===== config.mk =====
export PLATFORM = asap7
export DESIGN_NAME = shift_rotate_unit
export DESIGN_NICKNAME = d
export VERILOG_FILES = /design/src/rtl/shift_pkg.sv /design/src/rtl/shift_step.sv /design/src/rtl/shift_rotate_unit.sv
export SDC_FILE = /design/constraint.sdc
export NUM_CORES = 1
export LEC_CHECK = 0
export BUFFER_PORTS_ARGS = -buffer_cell BUFx2_ASAP7_75t_R
export CAP_MARGIN = 20
export CORE_ASPECT_RATIO = 0.75
export CORE_UTILIZATION = 60
export CORNER = TC
export DETAILED_ROUTE_END_ITERATION = 16
export PLACE_DENSITY = 0.88
export SYNTH_ARGS = -nofsm -noshare
export SYNTH_HDL_FRONTEND = slang
export SYNTH_SLANG_ARGS = --single-unit
export TNS_END_PERCENT = 100

===== constraint.sdc =====
# times in ps, capacitances in fF
create_clock -name clk -period 710 [get_ports clk]
set_input_delay 142 -clock clk [delete_from_list [all_inputs] [get_ports clk]]
set_output_delay 142 -clock clk [all_outputs]
set_load 3 [all_outputs]

===== src/rtl/shift_pkg.sv =====
// Shared encodings for the multi-cycle shift/rotate engine: op codes, FSM states
// and the pass-through decode helper.
package shift_pkg;

  typedef enum logic [2:0] {
    OP_SHR  = 3'd0,
    OP_SHRA = 3'd1,
    OP_SHL  = 3'd2,
    OP_ROR  = 3'd3,
    OP_ROL  = 3'd4
  } shift_op_e;

  typedef enum logic [1:0] {
    ST_IDLE  = 2'd0,
    ST_SHIFT = 2'd1,
    ST_DONE  = 2'd2
  } shift_state_e;

  // Codes 101..111 return the operand unchanged.
  function automatic logic is_passthru(input logic [2:0] op);
    return op > 3'd4;
  endfunction

endpackage


===== src/rtl/shift_step.sv =====
// Combinational shift/rotate of a WIDTH vector by 0..STEP bits under one op.
// With SHIFT_CARRY_EN defined it also reports the last bit shifted out.
module shift_step
  import shift_pkg::*;
#(
  parameter int WIDTH = 32,
  parameter int SH_W  = 3
) (
  input  logic [WIDTH-1:0] data,
  input  logic [2:0]       op,
  input  logic [SH_W-1:0]  sh,
  input  logic             sign_fill,
`ifdef SHIFT_CARRY_EN
  output logic             carry,
`endif
  output logic [WIDTH-1:0] shifted
);

  localparam logic [WIDTH-1:0] ONES = '1;

  logic [WIDTH-1:0] shr_v, shl_v, ror_v, rol_v, fill_v;

  // Shifting by WIDTH yields zero, so sh=0 leaves rotates unchanged.
  assign shr_v  = data >> sh;
  assign shl_v  = data << sh;
  assign ror_v  = shr_v | (data << (WIDTH - int'(sh)));
  assign rol_v  = shl_v | (data >> (WIDTH - int'(sh)));
  assign fill_v = sign_fill ? ~(ONES >> sh) : '0;

  always_comb begin
    shifted = data;
    case (op)
      OP_SHR:  shifted = shr_v;
      OP_SHRA: shifted = shr_v | fill_v;
      OP_SHL:  shifted = shl_v;
      OP_ROR:  shifted = ror_v;
      OP_ROL:  shifted = rol_v;
      default: shifted = data;
    endcase
  end

`ifdef SHIFT_CARRY_EN
  localparam int IDX_W = $clog2(WIDTH);

  logic [IDX_W-1:0] idx_r, idx_l;

  always_comb begin
    idx_r = IDX_W'(sh - SH_W'(1));
    idx_l = IDX_W'(WIDTH - int'(sh));
    carry = 1'b0;
    if (sh != '0) begin
      case (op)
        OP_SHR, OP_SHRA: carry = data[idx_r];
        OP_SHL:          carry = data[idx_l];
        OP_ROR:          carry = ror_v[WIDTH-1];
        OP_ROL:          carry = rol_v[0];
        default:         carry = 1'b0;
      endcase
    end
  end
`endif

endmodule


===== src/rtl/shift_rotate_unit.sv =====
// Multi-cycle shift/rotate engine, STEP bits per clock, start/busy/done handshake.
// Optional carry_out port is enabled by defining SHIFT_CARRY_EN.
module shift_rotate_unit
  import shift_pkg::*;
#(
  parameter  int WIDTH = 32,
  parameter  int STEP  = 4,
  localparam int AMT_W = $clog2(WIDTH)
) (
  input  logic             clk,
  input  logic             Clear_n,
  input  logic             start,
  input  logic [2:0]       op,
  input  logic [WIDTH-1:0] operand,
  input  logic [AMT_W-1:0] amt,
  output logic [WIDTH-1:0] result,
  output logic             busy,
  output logic             done,
`ifdef SHIFT_CARRY_EN
  output logic             carry_out,
`endif
  output logic [1:0]       state_dbg
);

  // Handshake: start is sampled only in IDLE; the edge that samples it (E0)
  // captures op/operand/amt, after which they are don't-care. busy covers
  // SHIFT and DONE, done pulses for one cycle with result final and held until
  // the next accepted start. A start seen while busy is dropped, not queued.

  localparam int               SH_W   = $clog2(STEP + 1);
  localparam logic [AMT_W:0]   STEP_X = (AMT_W + 1)'(STEP);

  shift_state_e     state_q, state_d;
  logic [AMT_W-1:0] rem_q, rem_next;
  logic [2:0]       op_q;
  logic             sign_q;
  logic [AMT_W:0]   rem_x, s_x;
  logic [SH_W-1:0]  sh;
  logic [WIDTH-1:0] step_out;
  logic             accept, go_shift;

  assign accept   = (state_q == ST_IDLE) && start;
  assign go_shift = (amt != '0) && !is_passthru(op);

  always_comb begin
    rem_x    = {1'b0, rem_q};
    s_x      = (rem_x < STEP_X) ? rem_x : STEP_X;
    sh       = SH_W'(s_x);
    rem_next = AMT_W'(rem_x - s_x);
  end

`ifdef SHIFT_CARRY_EN
  logic step_carry;
`endif

  shift_step #(
    .WIDTH (WIDTH),
    .SH_W  (SH_W)
  ) u_step (
    .data      (result),
    .op        (op_q),
    .sh        (sh),
    .sign_fill (sign_q),
`ifdef SHIFT_CARRY_EN
    .carry     (step_carry),
`endif
    .shifted   (step_out)
  );

  always_ff @(posedge clk or negedge Clear_n) begin
    if (!Clear_n) state_q <= ST_IDLE;
    else          state_q <= state_d;
  end

  always_comb begin
    state_d = state_q;
    case (state_q)
      ST_IDLE:  if (start) state_d = go_shift ? ST_SHIFT : ST_DONE;
      ST_SHIFT: if (rem_next == '0) state_d = ST_DONE;
      ST_DONE:  state_d = ST_IDLE;
      default:  state_d = ST_IDLE;
    endcase
  end

  always_ff @(posedge clk or negedge Clear_n) begin
    if (!Clear_n) begin
      result <= '0;
      rem_q  <= '0;
      op_q   <= '0;
      sign_q <= 1'b0;
    end else if (accept) begin
      result <= operand;
      rem_q  <= go_shift ? amt : '0;
      op_q   <= op;
      sign_q <= operand[WIDTH-1];
    end else if (state_q == ST_SHIFT) begin
      result <= step_out;
      rem_q  <= rem_next;
    end
  end

`ifdef SHIFT_CARRY_EN
  // Each step records its own last bit out; the final step leaves the overall one.
  always_ff @(posedge clk or negedge Clear_n) begin
    if (!Clear_n)                   carry_out <= 1'b0;
    else if (accept)                carry_out <= 1'b0;
    else if (state_q == ST_SHIFT)   carry_out <= step_carry;
  end
`endif

  assign busy      = (state_q == ST_SHIFT) || (state_q == ST_DONE);
  assign done      = (state_q == ST_DONE);
  assign state_dbg = state_q;

endmodule


== Yosys cells after proc, flatten, opt, wreduce, memory -nomap -nowiden ==
Index checks and enable logic that the tools add are counted.
Storage, ports and cells
  register bits after elaboration: 43
  bits of input ports: 43
  output and inout bits: 36
  word-level logic and storage cells: 50
Operators by class
  $add $sub $neg: 2
  magnitude comparators: 2
  equality and inequality tests: 8
  shift operators: 5
  multiplexer cells: 12
  bitwise operators: 4
  reduce and logical (&&, ||, !) cells: 12
Operators with widths (count)
  one-hot mux 32 bit (5 select lines): 1
  2-to-1 mux 32 bit: 3
  OR 32 bit: 3
  NOT 32 bit: 1
  left shift 32 x 3 -> 32 bit: 1
  left shift 32 x 32 -> 32 bit: 1
  >> shifter 32 x 3 -> 32 bit: 1
  >> shifter 32 x 3 -> 32 bit (first input constant): 1
  >> shifter 32 x 32 -> 32 bit: 1
  2-to-1 mux 5 bit: 4
  subtractor 6 x 3 -> 7 bit (first input constant): 1
  equality test 3 x 2 -> 1 bit (second input constant): 2
  2-to-1 mux 2 bit: 3
  nonzero test 6 bit: 1
  zero test 5 bit: 1
  < comparator 5 x 3 -> 1 bit (second input constant): 1
  nonzero test 5 bit: 1
  subtractor 5 bit: 1
  != test 2 bit (second input constant): 2
  one-hot mux 2 bit (2 select lines): 1
  AND reduction 2 bit: 2
  equality test 3 x 1 -> 1 bit (second input constant): 1
  equality test 3 bit (second input constant): 1
  greater-than comparator 3 bit (second input constant): 1
  other kinds (8): 9

== Logic depth before layout (Yosys ltp) ==
Gate-level depths: netlist of the first run.
  depth in word-level cells: 9
  depth in mapped cells: 10

== By module ==
A second synthesis of the first run with hierarchy kept.
Unflattened totals
  cell total of the unflattened synthesis: 759
  area, all modules: 89.798 um2
By module, submodules not included
  shift_step: instances 1, cells each 520, area each 54.063 um2
  shift_rotate_unit: instances 1, cells each 239, area each 35.736 um2

== Worst setup path before layout of the first run ==
OpenSTA, ideal clock, no wires.
  path kind: input to register
  from: input port start
  to: register result[29]
  arrival: 292.3 ps
  data required time: 682.7 ps
  path slack: 390.4 ps
  stages on the path: 6
  path buffers: 2
  cells stage by stage: OA21x2 > AND2x2 > BUFx2 > BUFx2 > OAI21x1 > OAI22x1
Between the ends
  word-level cells in the longest chain between the ends: 3
  elaborated cells on any way between the ends: 5
  classes of those cells: mux: 1; reduce/logical: 4
Ends and longest elaborated chain
  from (decl): RTL line shift_rotate_unit.sv:12  | input logic start,
  logical AND 1 bit (*): RTL line shift_rotate_unit.sv:42  | assign accept = (state_q == ST_IDLE) && start;
  nonzero test 6 bit (no source line) or nonzero test 2 bit (tied branches)
  AND reduction 2 bit (no source line)
  to (signal assigned): RTL line shift_rotate_unit.sv:92  | result <= operand;
  to (signal assigned): RTL line shift_rotate_unit.sv:97  | result <= step_out;
  to (decl): RTL line shift_rotate_unit.sv:16  | output logic [WIDTH-1:0] result,
Mark *: on every way between the ends. The rest lies on a longest branch, timed or not.
A chain may end at the register's enable or synchronous reset.

== Worst setup path in the final report of the first run ==
  from: register rem_q[0]
  to: register result[30]
Between the ends
  word-level cells in the longest chain between the ends: 9
  elaborated cells on any way between the ends: 16
  classes of those cells: add/sub: 1; order compare: 1; shift: 5; mux: 5; bitwise: 4
Ends and longest elaborated chain
  from (decl): RTL line shift_rotate_unit.sv:34  | logic [AMT_W-1:0] rem_q, rem_next;
  from (signal assigned): RTL line shift_rotate_unit.sv:93  | rem_q <= go_shift ? amt : '0;
  from (signal assigned): RTL line shift_rotate_unit.sv:98  | rem_q <= rem_next;
  < comparator 5 x 3 -> 1 bit: RTL line shift_rotate_unit.sv:47  | s_x = (rem_x < STEP_X) ? rem_x : STEP_X;
  2-to-1 mux 5 bit (*): RTL line shift_rotate_unit.sv:47
  parallel branches: the longest is 4 deep, another holds subtractor 6 x 3 -> 7 bit
  one-hot mux 32 bit (5 select lines) (*): RTL line shift_step.sv:32  | case (op)
  2-to-1 mux 32 bit (*): RTL line shift_rotate_unit.sv:96  | end else if (state_q == ST_SHIFT) begin
  2-to-1 mux 32 bit (*): RTL line shift_rotate_unit.sv:91  | end else if (accept) begin
Every way passes the cells marked *. The select of a mux whose other input is x is not followed.

==> out/metrics.csv, run 1 <==
stage;metric;value;unit
outcome;status;complete, no violations;
detailed_routing;Post-DRT Antenna Nets;0;
grt;vias in the first global route;5612;
layout;number of diodes;0;
timing;final-report max-slew violation count;0;
grt;first-pass GRT wire length;2920;microns
worst_setup_path;CP endpoint kind;flop;
clocking;H-tree depth reported by CTS;2;
yosys;sequential share of the synthesized area;0.231;
yosys;Synthesis Warnings;1;
layout;post-route cell area;76.5;sq um
detailed_routing;WL final;1950;microns
detailed_routing;total number of vias;6615;
timing;minimum clock period;468;ps
worst_setup_path;CP Data Required Time;747;ps
die;Core Region;115;sq um
die;Initial Util;0.617;
detailed_routing;WL M4;451;microns
timing;final setup fails;0;
pwr;Int Pwr;498;uW
die;Die X-Extent;14.5;microns
place;I/O Buffers;78;
pwr;Logic pwr share;0.757;
clocking;TritonCTS clock tree;done;
detailed_routing;DRC;0;
detailed_routing;TritonRoute pass-1 iters;5;
clocking;post-CTS setup buffers;0;
yosys;post-synthesis register bit count;43;
die;Row Count;34;
clocking;Clock Sinks;43;
grt;Overflow after GRT;0;
worst_setup_path;CP top delay family;buffers and inverters;
pwr;Clk pwr share;0.043;
layout;Finished Layout Cells;724;
timing;fin crit share;0.659;
clocking;Clock Pin Slew Worst Setup and Hold Paths;30;ps
timing;Max-slew headroom;0.138;
flow_run;total of max-cap violations;0;
yosys;synthesized area per cell;0.122;sq um
worst_setup_path;Setup CP Type;reg2reg;
layout;Nets;698;
pwr;Sw Share;0.505;
grt;Global Route Usage Sum;0.139;
detailed_routing;initial DRC count;261;
layout;share of post-route cells with drive strength above 1;0.398;
worst_hold_path;type of the worst min-delay path;reg2reg;
yosys;synth unique cells;36;
detailed_routing;Vias/cell;9.14;
pwr;Worst VDD drop;3.31;mV
detailed_routing;M2 wire length;615;microns
layout;register area;16.3;sq um
worst_setup_path;CP max-delay cell;INVx1;
layout;Area Overhead vs Synth;8.28;%
place;HPWL Detailed;1370;microns
timing;Final Skew;5.05;ps
worst_setup_path;crit-path max FO;47;
worst_setup_path;Slowest Stage Delay on Critical Path;99;ps
die;area of the die;166;sq um
clocking;post-cts hold buffer count;0;
worst_setup_path;Critical Path, Cell by Cell;BUFx3 -> INVx1 -> AND2x4 -> AO21x1 -> OA21x2 -> OA211x2 -> OAI22x1;
clocking;Root Driver;BUFx4;
pwr;P_sw;508;uW
clocking;total CTS buffers;5;
yosys;Netlist Area Pre-Place;70.6;sq um
yosys;Mapped Cells;581;
die;DIE HEIGHT;11.4;microns
pwr;Tot Pwr;1010;uW
worst_setup_path;worst r2r src;rem_q[0];
place;DP Area;75.7;sq um
timing;pin slew with the least headroom to its limit;276;ps
grt;largest net degree at the start of global routing;85;
pwr;PwrDens;13200;nW/um^2
place;GP Congestion;0.629;
clocking;Max Root-Sink Buffers;2;
layout;fill count;660;
pwr;Sequential Power Share;0.200;
worst_setup_path;Critical Path Source Type;flop;
timing;setup_tns;0;ps
timing;Fmax;2140;MHz
place;dpl cells;716;
timing;RSZ-0062 raised after global routing;false;
detailed_routing;Routed M3 length;828;microns
worst_setup_path;CP arrival;505;ps
worst_setup_path;Bufs and invs on worst path;2;
timing;Hold Fails Final Rpt;0;
detailed_routing;wire per inst;2.69;microns
clocking;Skew-Pair Late Insertion Delay;60;ps
die;num ports;79;
clocking;Gates resized, CTS repair;0;
layout;Multi-input gate area;47.2;sq um
pwr;static leakage;0.0537;uW
worst_hold_path;hold_sp;result[30];
worst_setup_path;crit path launch;rem_q[0];
## layout by cell type, fill, tap and decap left out, drive strengths merged, types with 3 or more instances in the layout
master / instances
TIEHI: 43
OR3: 21
OR4: 8
OAI22: 18
AO221: 37
BUF: 88
OA22: 14
INV: 52
OA21: 76
DFFASRHQN: 43
AO21: 67
NAND2: 21
AOI22: 3
AO32: 5
AND3: 18
AOI21: 24
AND2: 32
AO22: 4
OA222: 5
OR2: 16
OAI21: 16
NOR2: 6
AOI221: 7
OA211: 21
## flip-flops by register name, summed over array words and instances (netlist names)
| signal | flops |
|---|---|
| result | 32 |
| op_q | 3 |
| sign_q | 1 |
| state_dbg | 2 |
| rem_q | 5 |
## final timing paths
path | to | slack (ps) | cells past startpoint
max | result[30] | 242 | 7
min | result[30] | 75 | 1
max reg2reg | result[30] | 242 | 7
min reg2reg | result[30] | 75 | 1
max in group asynchronous | result[14] | 554 | 1
min in group asynchronous | sign_q | 117 | 1
## through the flow
stage / util / hold slack, ps / setup WS (ps)
floorplan: - / 67.1 / 390
global placement: 0.661 / 72.4 / 278
detailed placement: 0.661 / 75.4 / 274
CTS: 0.668 / 75.1 / 270
global route: 0.668 / 76.9 / 242
finish: 0.668 / 74.9 / 242
## worst register-to-register path, delay by kind of cell (launching register included)
family | cells | stage delay [ps]
AOI/OAI and AO/OA | 4 | 139
buffers and inverters | 2 | 174
DFF | 1 | 59
and+or+nand+nor | 1 | 74
## synthesized netlist by cell type (all sizes together)
| cell | count | area [sq um] |
|---|---|---|
| OR3 | 21 | 1.84 |
| OAI22 | 18 | 2.62 |
| INV | 49 | 2.16 |
| AOI22 | 3 | 0.437 |
| AO21 | 67 | 5.86 |
| XOR2 | 2 | 0.321 |
| BUF | 58 | 4.90 |
| AND3 | 18 | 1.57 |
| AOI211 | 2 | 0.350 |
| NOR3 | 1 | 0.160 |
| AND2 | 32 | 2.86 |
| AO221 | 37 | 5.39 |
| DFFASRHQN | 43 | 16.3 |
| OR4 | 8 | 0.816 |
| NOR2 | 6 | 0.525 |
| AO222 | 2 | 0.350 |
| OA222 | 5 | 0.875 |
| OA22 | 14 | 2.04 |
| OA21 | 76 | 7.76 |
| AO32 | 5 | 0.583 |
| OA211 | 21 | 2.45 |
| OR2 | 16 | 1.40 |
| AND4 | 2 | 0.204 |
| AOI221 | 7 | 1.43 |
| NAND3 | 2 | 0.321 |
| TIEHI | 1 | 0.0437 |
| OAI21 | 16 | 1.87 |
| AO22 | 4 | 0.539 |
| AOI21 | 24 | 2.80 |
| NAND2 | 21 | 1.84 |
## kinds of logic (layout without fill, tap and decap cells)
group	after synthesis	in the layout	share of synthesized area
simple gates	127	127	0.163
buf+inv	107	140	0.0999
xor+xnor	2	2	0.00454
other cells	1	43	0.000619
flops	43	43	0.231
compound gates	301	301	0.501
## routing by layer
layer,share of wire,GRT usage,up-vias
M3,0.43,0.240,852
M6,0.0015,0,0
M5,0.024,0.0253,2
M4,0.23,0.0731,59
M1,-,-,2283
M7,0,0,-
M2,0.32,0.347,3419
## cell type report
| cell class | instances | share of cell area |
|---|---|---|
| Multi-Input combinational cell | 430 | 0.617 |
| Sequential cell | 43 | 0.213 |
| Timing Repair Buffer | 83 | 0.0801 |
| Inverter | 49 | 0.0282 |
| Tap cell | 68 | 0.0259 |
| Tie cell | 43 | 0.0246 |
| Clock buffer | 5 | 0.00667 |
| Clock inverter | 3 | 0.00381 |
## power groups by stage
| stage | logic [uW] | clock network, uW | registers [uW] |
|---|---|---|---|
| floorplan | 686 | 0 | 171 |
| global placement | 737 | 0 | 199 |
| detailed placement | 747 | 0 | 200 |
| CTS | 748 | 43.6 | 198 |
| global route | 783 | 46.0 | 203 |
| finish | 763 | 42.9 | 201 |
Power figures use the tool's default switching activity.
==> inputs of run 2 (changes only) <==
--- a/config.mk
+++ b/config.mk
@@ -8,10 +8,10 @@
 export BUFFER_PORTS_ARGS = -buffer_cell BUFx2_ASAP7_75t_R
 export CAP_MARGIN = 20
 export CORE_ASPECT_RATIO = 0.75
-export CORE_UTILIZATION = 60
+export CORE_UTILIZATION = 59
 export CORNER = TC
 export DETAILED_ROUTE_END_ITERATION = 16
-export PLACE_DENSITY = 0.88
+export PLACE_DENSITY = 0.87
 export SYNTH_ARGS = -nofsm -noshare
 export SYNTH_HDL_FRONTEND = slang
 export SYNTH_SLANG_ARGS = --single-unit
==> constraint.sdc (replaced) <==
# times in ps, capacitances in fF
create_clock -name clk -period 480 [get_ports clk]
set_input_delay 96 -clock clk [delete_from_list [all_inputs] [get_ports clk]]
set_output_delay 96 -clock clk [all_outputs]
set_load 3 [all_outputs]
==> run 2 against run 1 <==
- critical path depth shrank 1
- critical path type unchanged
- total power grew 50%
- routed wire length grew 2.4%
- utilization grew 0.058 points
- hold slack lost 23 ps
- setup slack lost 180 ps
- final area grew 0.95%
- combinational power grew 49%
- maximum frequency grew 11%
- sequential power grew 47%
==> out/metrics.csv, run 2 (synthesized netlist as in run 1, its figures left out) <==
stage;metric;value;unit
layout;Area Overhead vs Synth;9.31;%
die;Die X-Extent;14.6;microns
grt;Overflow after GRT;0;
worst_setup_path;crit-path max FO;18;
clocking;post-cts hold buffer count;0;
die;num ports;79;
timing;Max-slew headroom;0.370;
timing;Hold Fails Final Rpt;0;
worst_setup_path;Setup CP Type;reg2reg;
clocking;Skew-Pair Late Insertion Delay;62;ps
clocking;TritonCTS clock tree;done;
worst_setup_path;Critical Path, Cell by Cell;AND3x1 -> NAND2x1 -> OR4x1 -> OA211x2 -> OA211x2 -> OAI22x1;
worst_setup_path;Worst path most repeated cell;OA211x2;
die;Initial Util;0.611;
clocking;Clock Sinks;43;
timing;fin crit share;0.875;
layout;max FFs per register;32;
place;GP Congestion;0.643;
place;HPWL Detailed;1430;microns
layout;Nets;704;
layout;largest registers;result x32, rem_q x5, op_q x3;
pwr;PwrDens;19500;nW/um^2
pwr;Logic pwr share;0.758;
clocking;Max Root-Sink Buffers;2;
layout;most frequent cells in the layout;BUFx2, OA21x2, AO21x1;
detailed_routing;initial DRC count;222;
pwr;Worst VDD drop;5.38;mV
detailed_routing;TritonRoute pass-1 iters;4;
outcome;status;complete, no violations;
layout;share of post-route cells with drive strength above 1;0.403;
die;Row Count;34;
clocking;Root Driver;BUFx4;
grt;first-pass GRT wire length;3030;microns
pwr;Tot Pwr;1510;uW
timing;Final Skew;5.39;ps
timing;setup_tns;0;ps
detailed_routing;wire per inst;2.73;microns
layout;fill count;593;
layout;largest reg by FF count;result;
flow_run;total of max-cap violations;0;
die;Core Region;116;sq um
worst_setup_path;Slowest Stage Delay on Critical Path;89;ps
grt;largest net degree at the start of global routing;85;
place;DP Area;76.3;sq um
layout;post-route cell area;77.2;sq um
layout;number of diodes;0;
detailed_routing;total number of vias;6733;
layout;most common cell after layout, fill and taps aside;BUFx2;
clocking;Gates resized, CTS repair;0;
detailed_routing;WL final;1990;microns
pwr;Sw Share;0.503;
grt;vias in the first global route;5750;
pwr;Clk pwr share;0.046;
clocking;H-tree depth reported by CTS;2;
grt;Global Route Usage Sum;0.140;
detailed_routing;Post-DRT Antenna Nets;0;
pwr;Sequential Power Share;0.195;
worst_setup_path;CP endpoint kind;flop;
timing;final setup fails;0;
worst_setup_path;CP max-delay cell;AND3x1;
die;DIE HEIGHT;11.5;microns
pwr;P_sw;758;uW
timing;RSZ-0062 raised after global routing;false;
clocking;post-CTS setup buffers;0;
timing;minimum clock period;420;ps
timing;final-report max-slew violation count;0;
worst_setup_path;Critical Path Source Type;flop;
detailed_routing;Vias/cell;9.22;
worst_setup_path;CP Data Required Time;519;ps
pwr;static leakage;0.0549;uW
worst_setup_path;CP arrival;459;ps
die;area of the die;168;sq um
clocking;Clock Pin Slew Worst Setup and Hold Paths;31;ps
layout;Multi-input gate area;47.2;sq um
place;I/O Buffers;78;
timing;Fmax;2380;MHz
detailed_routing;DRC;0;
timing;pin slew with the least headroom to its limit;202;ps
clocking;total CTS buffers;5;
layout;register area;16.3;sq um
worst_hold_path;type of the worst min-delay path;in2reg;
pwr;Int Pwr;750;uW
==> run 2: changes by cell type in the layout (fill, tap and decap cells not counted), sizes merged <==
cell | previous run | this run
INV | 52 | 51
BUF | 88 | 95
==> run 2: metrics by stage <==
stage	worst slack, ps	util	hold slack (ps)	std cells
2_1_floorplan	167	-	67.1	623
3_3_place_gp	82.2	0.661	74.0	722
3_5_place_dp	82.0	0.661	74.7	722
4_1_cts	74.9	0.668	53.2	730
5_1_grt	57.7	0.668	52.4	730
6_report	59.9	0.668	51.9	730
==> run 2: final cells by class <==
type	count	area share
multi-input cells	430	0.612
flip-flops and latches	43	0.211
repair buffers	89	0.0876
inverters	49	0.0280
well taps	68	0.0257
tie cells	43	0.0244
clock buffers	6	0.00926
clock inverters	2	0.00227
==> run 2: final timing paths <==
check,slack (ps),end,from,cells after the start
min,52,result[18],operand[18],3
max,60,result[1],rem_q[2],6
max reg2reg,60,result[1],rem_q[2],6
min reg2reg,76,result[30],result[30],1
min in group asynchronous,71,result[1],Clear_n,1
max in group asynchronous,371,result[23],Clear_n,1
==> run 2: power by group through the flow <==
| stage | registers, uW | logic [uW] | clock network (uW) |
|---|---|---|---|
| after floorplan | 253 | 1010 | 0 |
| after global placement | 291 | 1100 | 0 |
| after detailed placement | 293 | 1120 | 0 |
| after CTS | 289 | 1120 | 69.6 |
| after global routing | 297 | 1180 | 72.3 |
| final | 295 | 1140 | 70.0 |
==> run 2: worst max-delay path, delay by kind of cell (launching register included) <==
| family | cells | cell delay [ps] |
|---|---|---|
| simple gates | 3 | 217 |
| flops | 1 | 87 |
| compound gates | 3 | 87 |
==> run 2: metal layers <==
layer | routed length, microns | part of all wire | up-vias | global-route usage
M2 | 620 | 0.31 | 3431 | 0.347
M1 | - | - | 2295 | -
M4 | 465 | 0.23 | 93 | 0.0817
M7 | 0 | 0 | - | 0
M6 | 1 | 0.00050 | 0 | 0
M5 | 55 | 0.028 | 2 | 0.0256
M3 | 848 | 0.43 | 912 | 0.241
==> inputs of run 3 (changes only) <==
--- a/config.mk
+++ b/config.mk
@@ -8,10 +8,10 @@
 export BUFFER_PORTS_ARGS = -buffer_cell BUFx2_ASAP7_75t_R
 export CAP_MARGIN = 20
 export CORE_ASPECT_RATIO = 0.75
-export CORE_UTILIZATION = 59
+export CORE_UTILIZATION = 31
 export CORNER = TC
 export DETAILED_ROUTE_END_ITERATION = 16
-export PLACE_DENSITY = 0.87
+export PLACE_DENSITY = 0.54
 export SYNTH_ARGS = -nofsm -noshare
 export SYNTH_HDL_FRONTEND = slang
 export SYNTH_SLANG_ARGS = --single-unit
==> run 3 against run 2 <==
- combinational power is essentially flat
- utilization shrank 32 points
- largest power group unchanged
- register-to-register slack gained 17 ps
==> out/metrics.csv, run 3 (synthesized netlist as in run 1, its figures left out) <==
stage;metric;value;unit
detailed_routing;Vias/cell;8.53;
timing;setup_tns;0;ps
clocking;post-CTS setup buffers;0;
detailed_routing;DRC;0;
worst_setup_path;crit-path max FO;33;
worst_setup_path;worst r2r src;rem_q[2];
layout;largest reg by FF count;result;
die;Row Count;48;
clocking;Gates resized, CTS repair;0;
layout;most frequent cells in the layout;BUFx2, OA21x2, AO21x1;
detailed_routing;wire per inst;2.85;microns
layout;largest registers;result x32, rem_q x5, op_q x3;
place;GP Congestion;0.588;
timing;Max-slew headroom;0.344;
worst_setup_path;Worst R2R Path Depth;7;
pwr;Worst VDD drop;4.04;mV
timing;fin crit share;0.839;
timing;Fmax;2480;MHz
detailed_routing;WL final;2170;microns
layout;Area Overhead vs Synth;11.0;%
clocking;Clock Sinks;43;
place;HPWL Detailed;1540;microns
timing;final setup fails;0;
detailed_routing;initial DRC count;286;
detailed_routing;total number of vias;6509;
die;Initial Util;0.313;
worst_setup_path;CP Data Required Time;523;ps
worst_setup_path;Setup CP Type;reg2reg;
timing;RSZ-0062 raised after global routing;false;
clocking;Skew-Pair Late Insertion Delay;60;ps
clocking;Max Root-Sink Buffers;2;
timing;minimum clock period;403;ps
pwr;static leakage;0.0555;uW
clocking;Clock Pin Slew Worst Setup and Hold Paths;26;ps
grt;Overflow after GRT;0;
grt;first-pass GRT wire length;3310;microns
layout;most common cell after layout, fill and taps aside;BUFx2;
worst_setup_path;crit path launch;rem_q[2];
outcome;status;complete, no violations;
clocking;H-tree depth reported by CTS;2;
detailed_routing;TritonRoute pass-1 iters;4;
grt;Global Route Usage Sum;0.0890;
die;area of the die;293;sq um
die;Die X-Extent;19.4;microns
worst_setup_path;Critical Path Source Type;flop;
clocking;total CTS buffers;5;
pwr;PwrDens;19300;nW/um^2
die;num ports;79;
worst_setup_path;crit path capture;result[20];
die;Core Region;225;sq um
place;I/O Buffers;78;
die;DIE HEIGHT;15.1;microns
worst_setup_path;CP endpoint kind;flop;
worst_hold_path;type of the worst min-delay path;in2reg;
clocking;TritonCTS clock tree;done;
timing;pin slew with the least headroom to its limit;210;ps
layout;share of post-route cells with drive strength above 1;0.408;
worst_setup_path;Worst R2R Setup Slack;77;ps
layout;Multi-input gate area;47.2;sq um
layout;Nets;710;
clocking;post-cts hold buffer count;0;
worst_setup_path;reg-to-reg critical path endpoint;result[20];
layout;register area;16.3;sq um
timing;Final Skew;3.20;ps
timing;final-report max-slew violation count;0;
layout;fill count;1125;
layout;max FFs per register;32;
grt;largest net degree at the start of global routing;47;
flow_run;total of max-cap violations;0;
detailed_routing;Post-DRT Antenna Nets;0;
layout;Finished Layout Cells;763;
place;dpl cells;756;
layout;number of diodes;0;
clocking;Root Driver;BUFx4;
timing;Hold Fails Final Rpt;0;
worst_setup_path;CP arrival;446;ps
grt;vias in the first global route;5804;
[run 3: cell types whose count changed in the layout (fill, tap and decap cells not counted), sizes merged]
cell  change
INV       -2
BUF       +7
[run 3: final cells by class]
class,instances,area share
Timing Repair Buffer,95,0.0915
Tap cell,96,0.0357
Sequential cell,43,0.208
Tie cell,43,0.0240
Multi-Input combinational cell,430,0.602
Clock buffer,7,0.0113
Inverter,49,0.0275
[run 3: routing by layer]
metal  track usage  wire length [microns]
M4          0.0279                    276
M6               0                      0
M2           0.234                    904
M5          0.0155                     48
M7               0                      0
M3           0.156                    944
[run 3: worst min-delay path by stage]
stage,from,end,depth (start not counted)
after floorplan,result[30],result[30],1
after global placement,result[1],result[1],1
after detailed placement,result[1],result[1],1
after CTS,operand[19],result[19],3
after global routing,operand[19],result[19],3
final,operand[19],result[19],3
[run 3: where the power goes]
part	internal (uW)	switching (uW)
combinational	535	618
sequential	189	97.2
clock	34.6	36.4
total	759	752
[run 3: per-stage QoR]
| step | area [sq um] | utilization | total power (uW) | setup slack (ps) | hold WS, ps |
|---|---|---|---|---|---|
| final | 78.4 | 0.348 | 1510 | 77.3 | 53.7 |
| after global routing | 78.4 | 0.348 | 1570 | 68.2 | 50.7 |
| after detailed placement | 77.5 | 0.344 | 1430 | 88.3 | 73.7 |
| after global placement | 77.5 | 0.344 | 1420 | 96.5 | 72.9 |
| after floorplan | 72.4 | - | 1270 | 167 | 67.1 |
| after CTS | 78.4 | 0.348 | 1500 | 86.5 | 52.5 |
[run 3: worst max-delay path, cell delays in order (launching register included)]
cell	delay, ps
DFFASRHQNx1	86
NAND3x1	62
BUFx3	63
OA21x2	41
OR3x1	31
OA211x2	38
AOI211x1	15
OA222x2	38
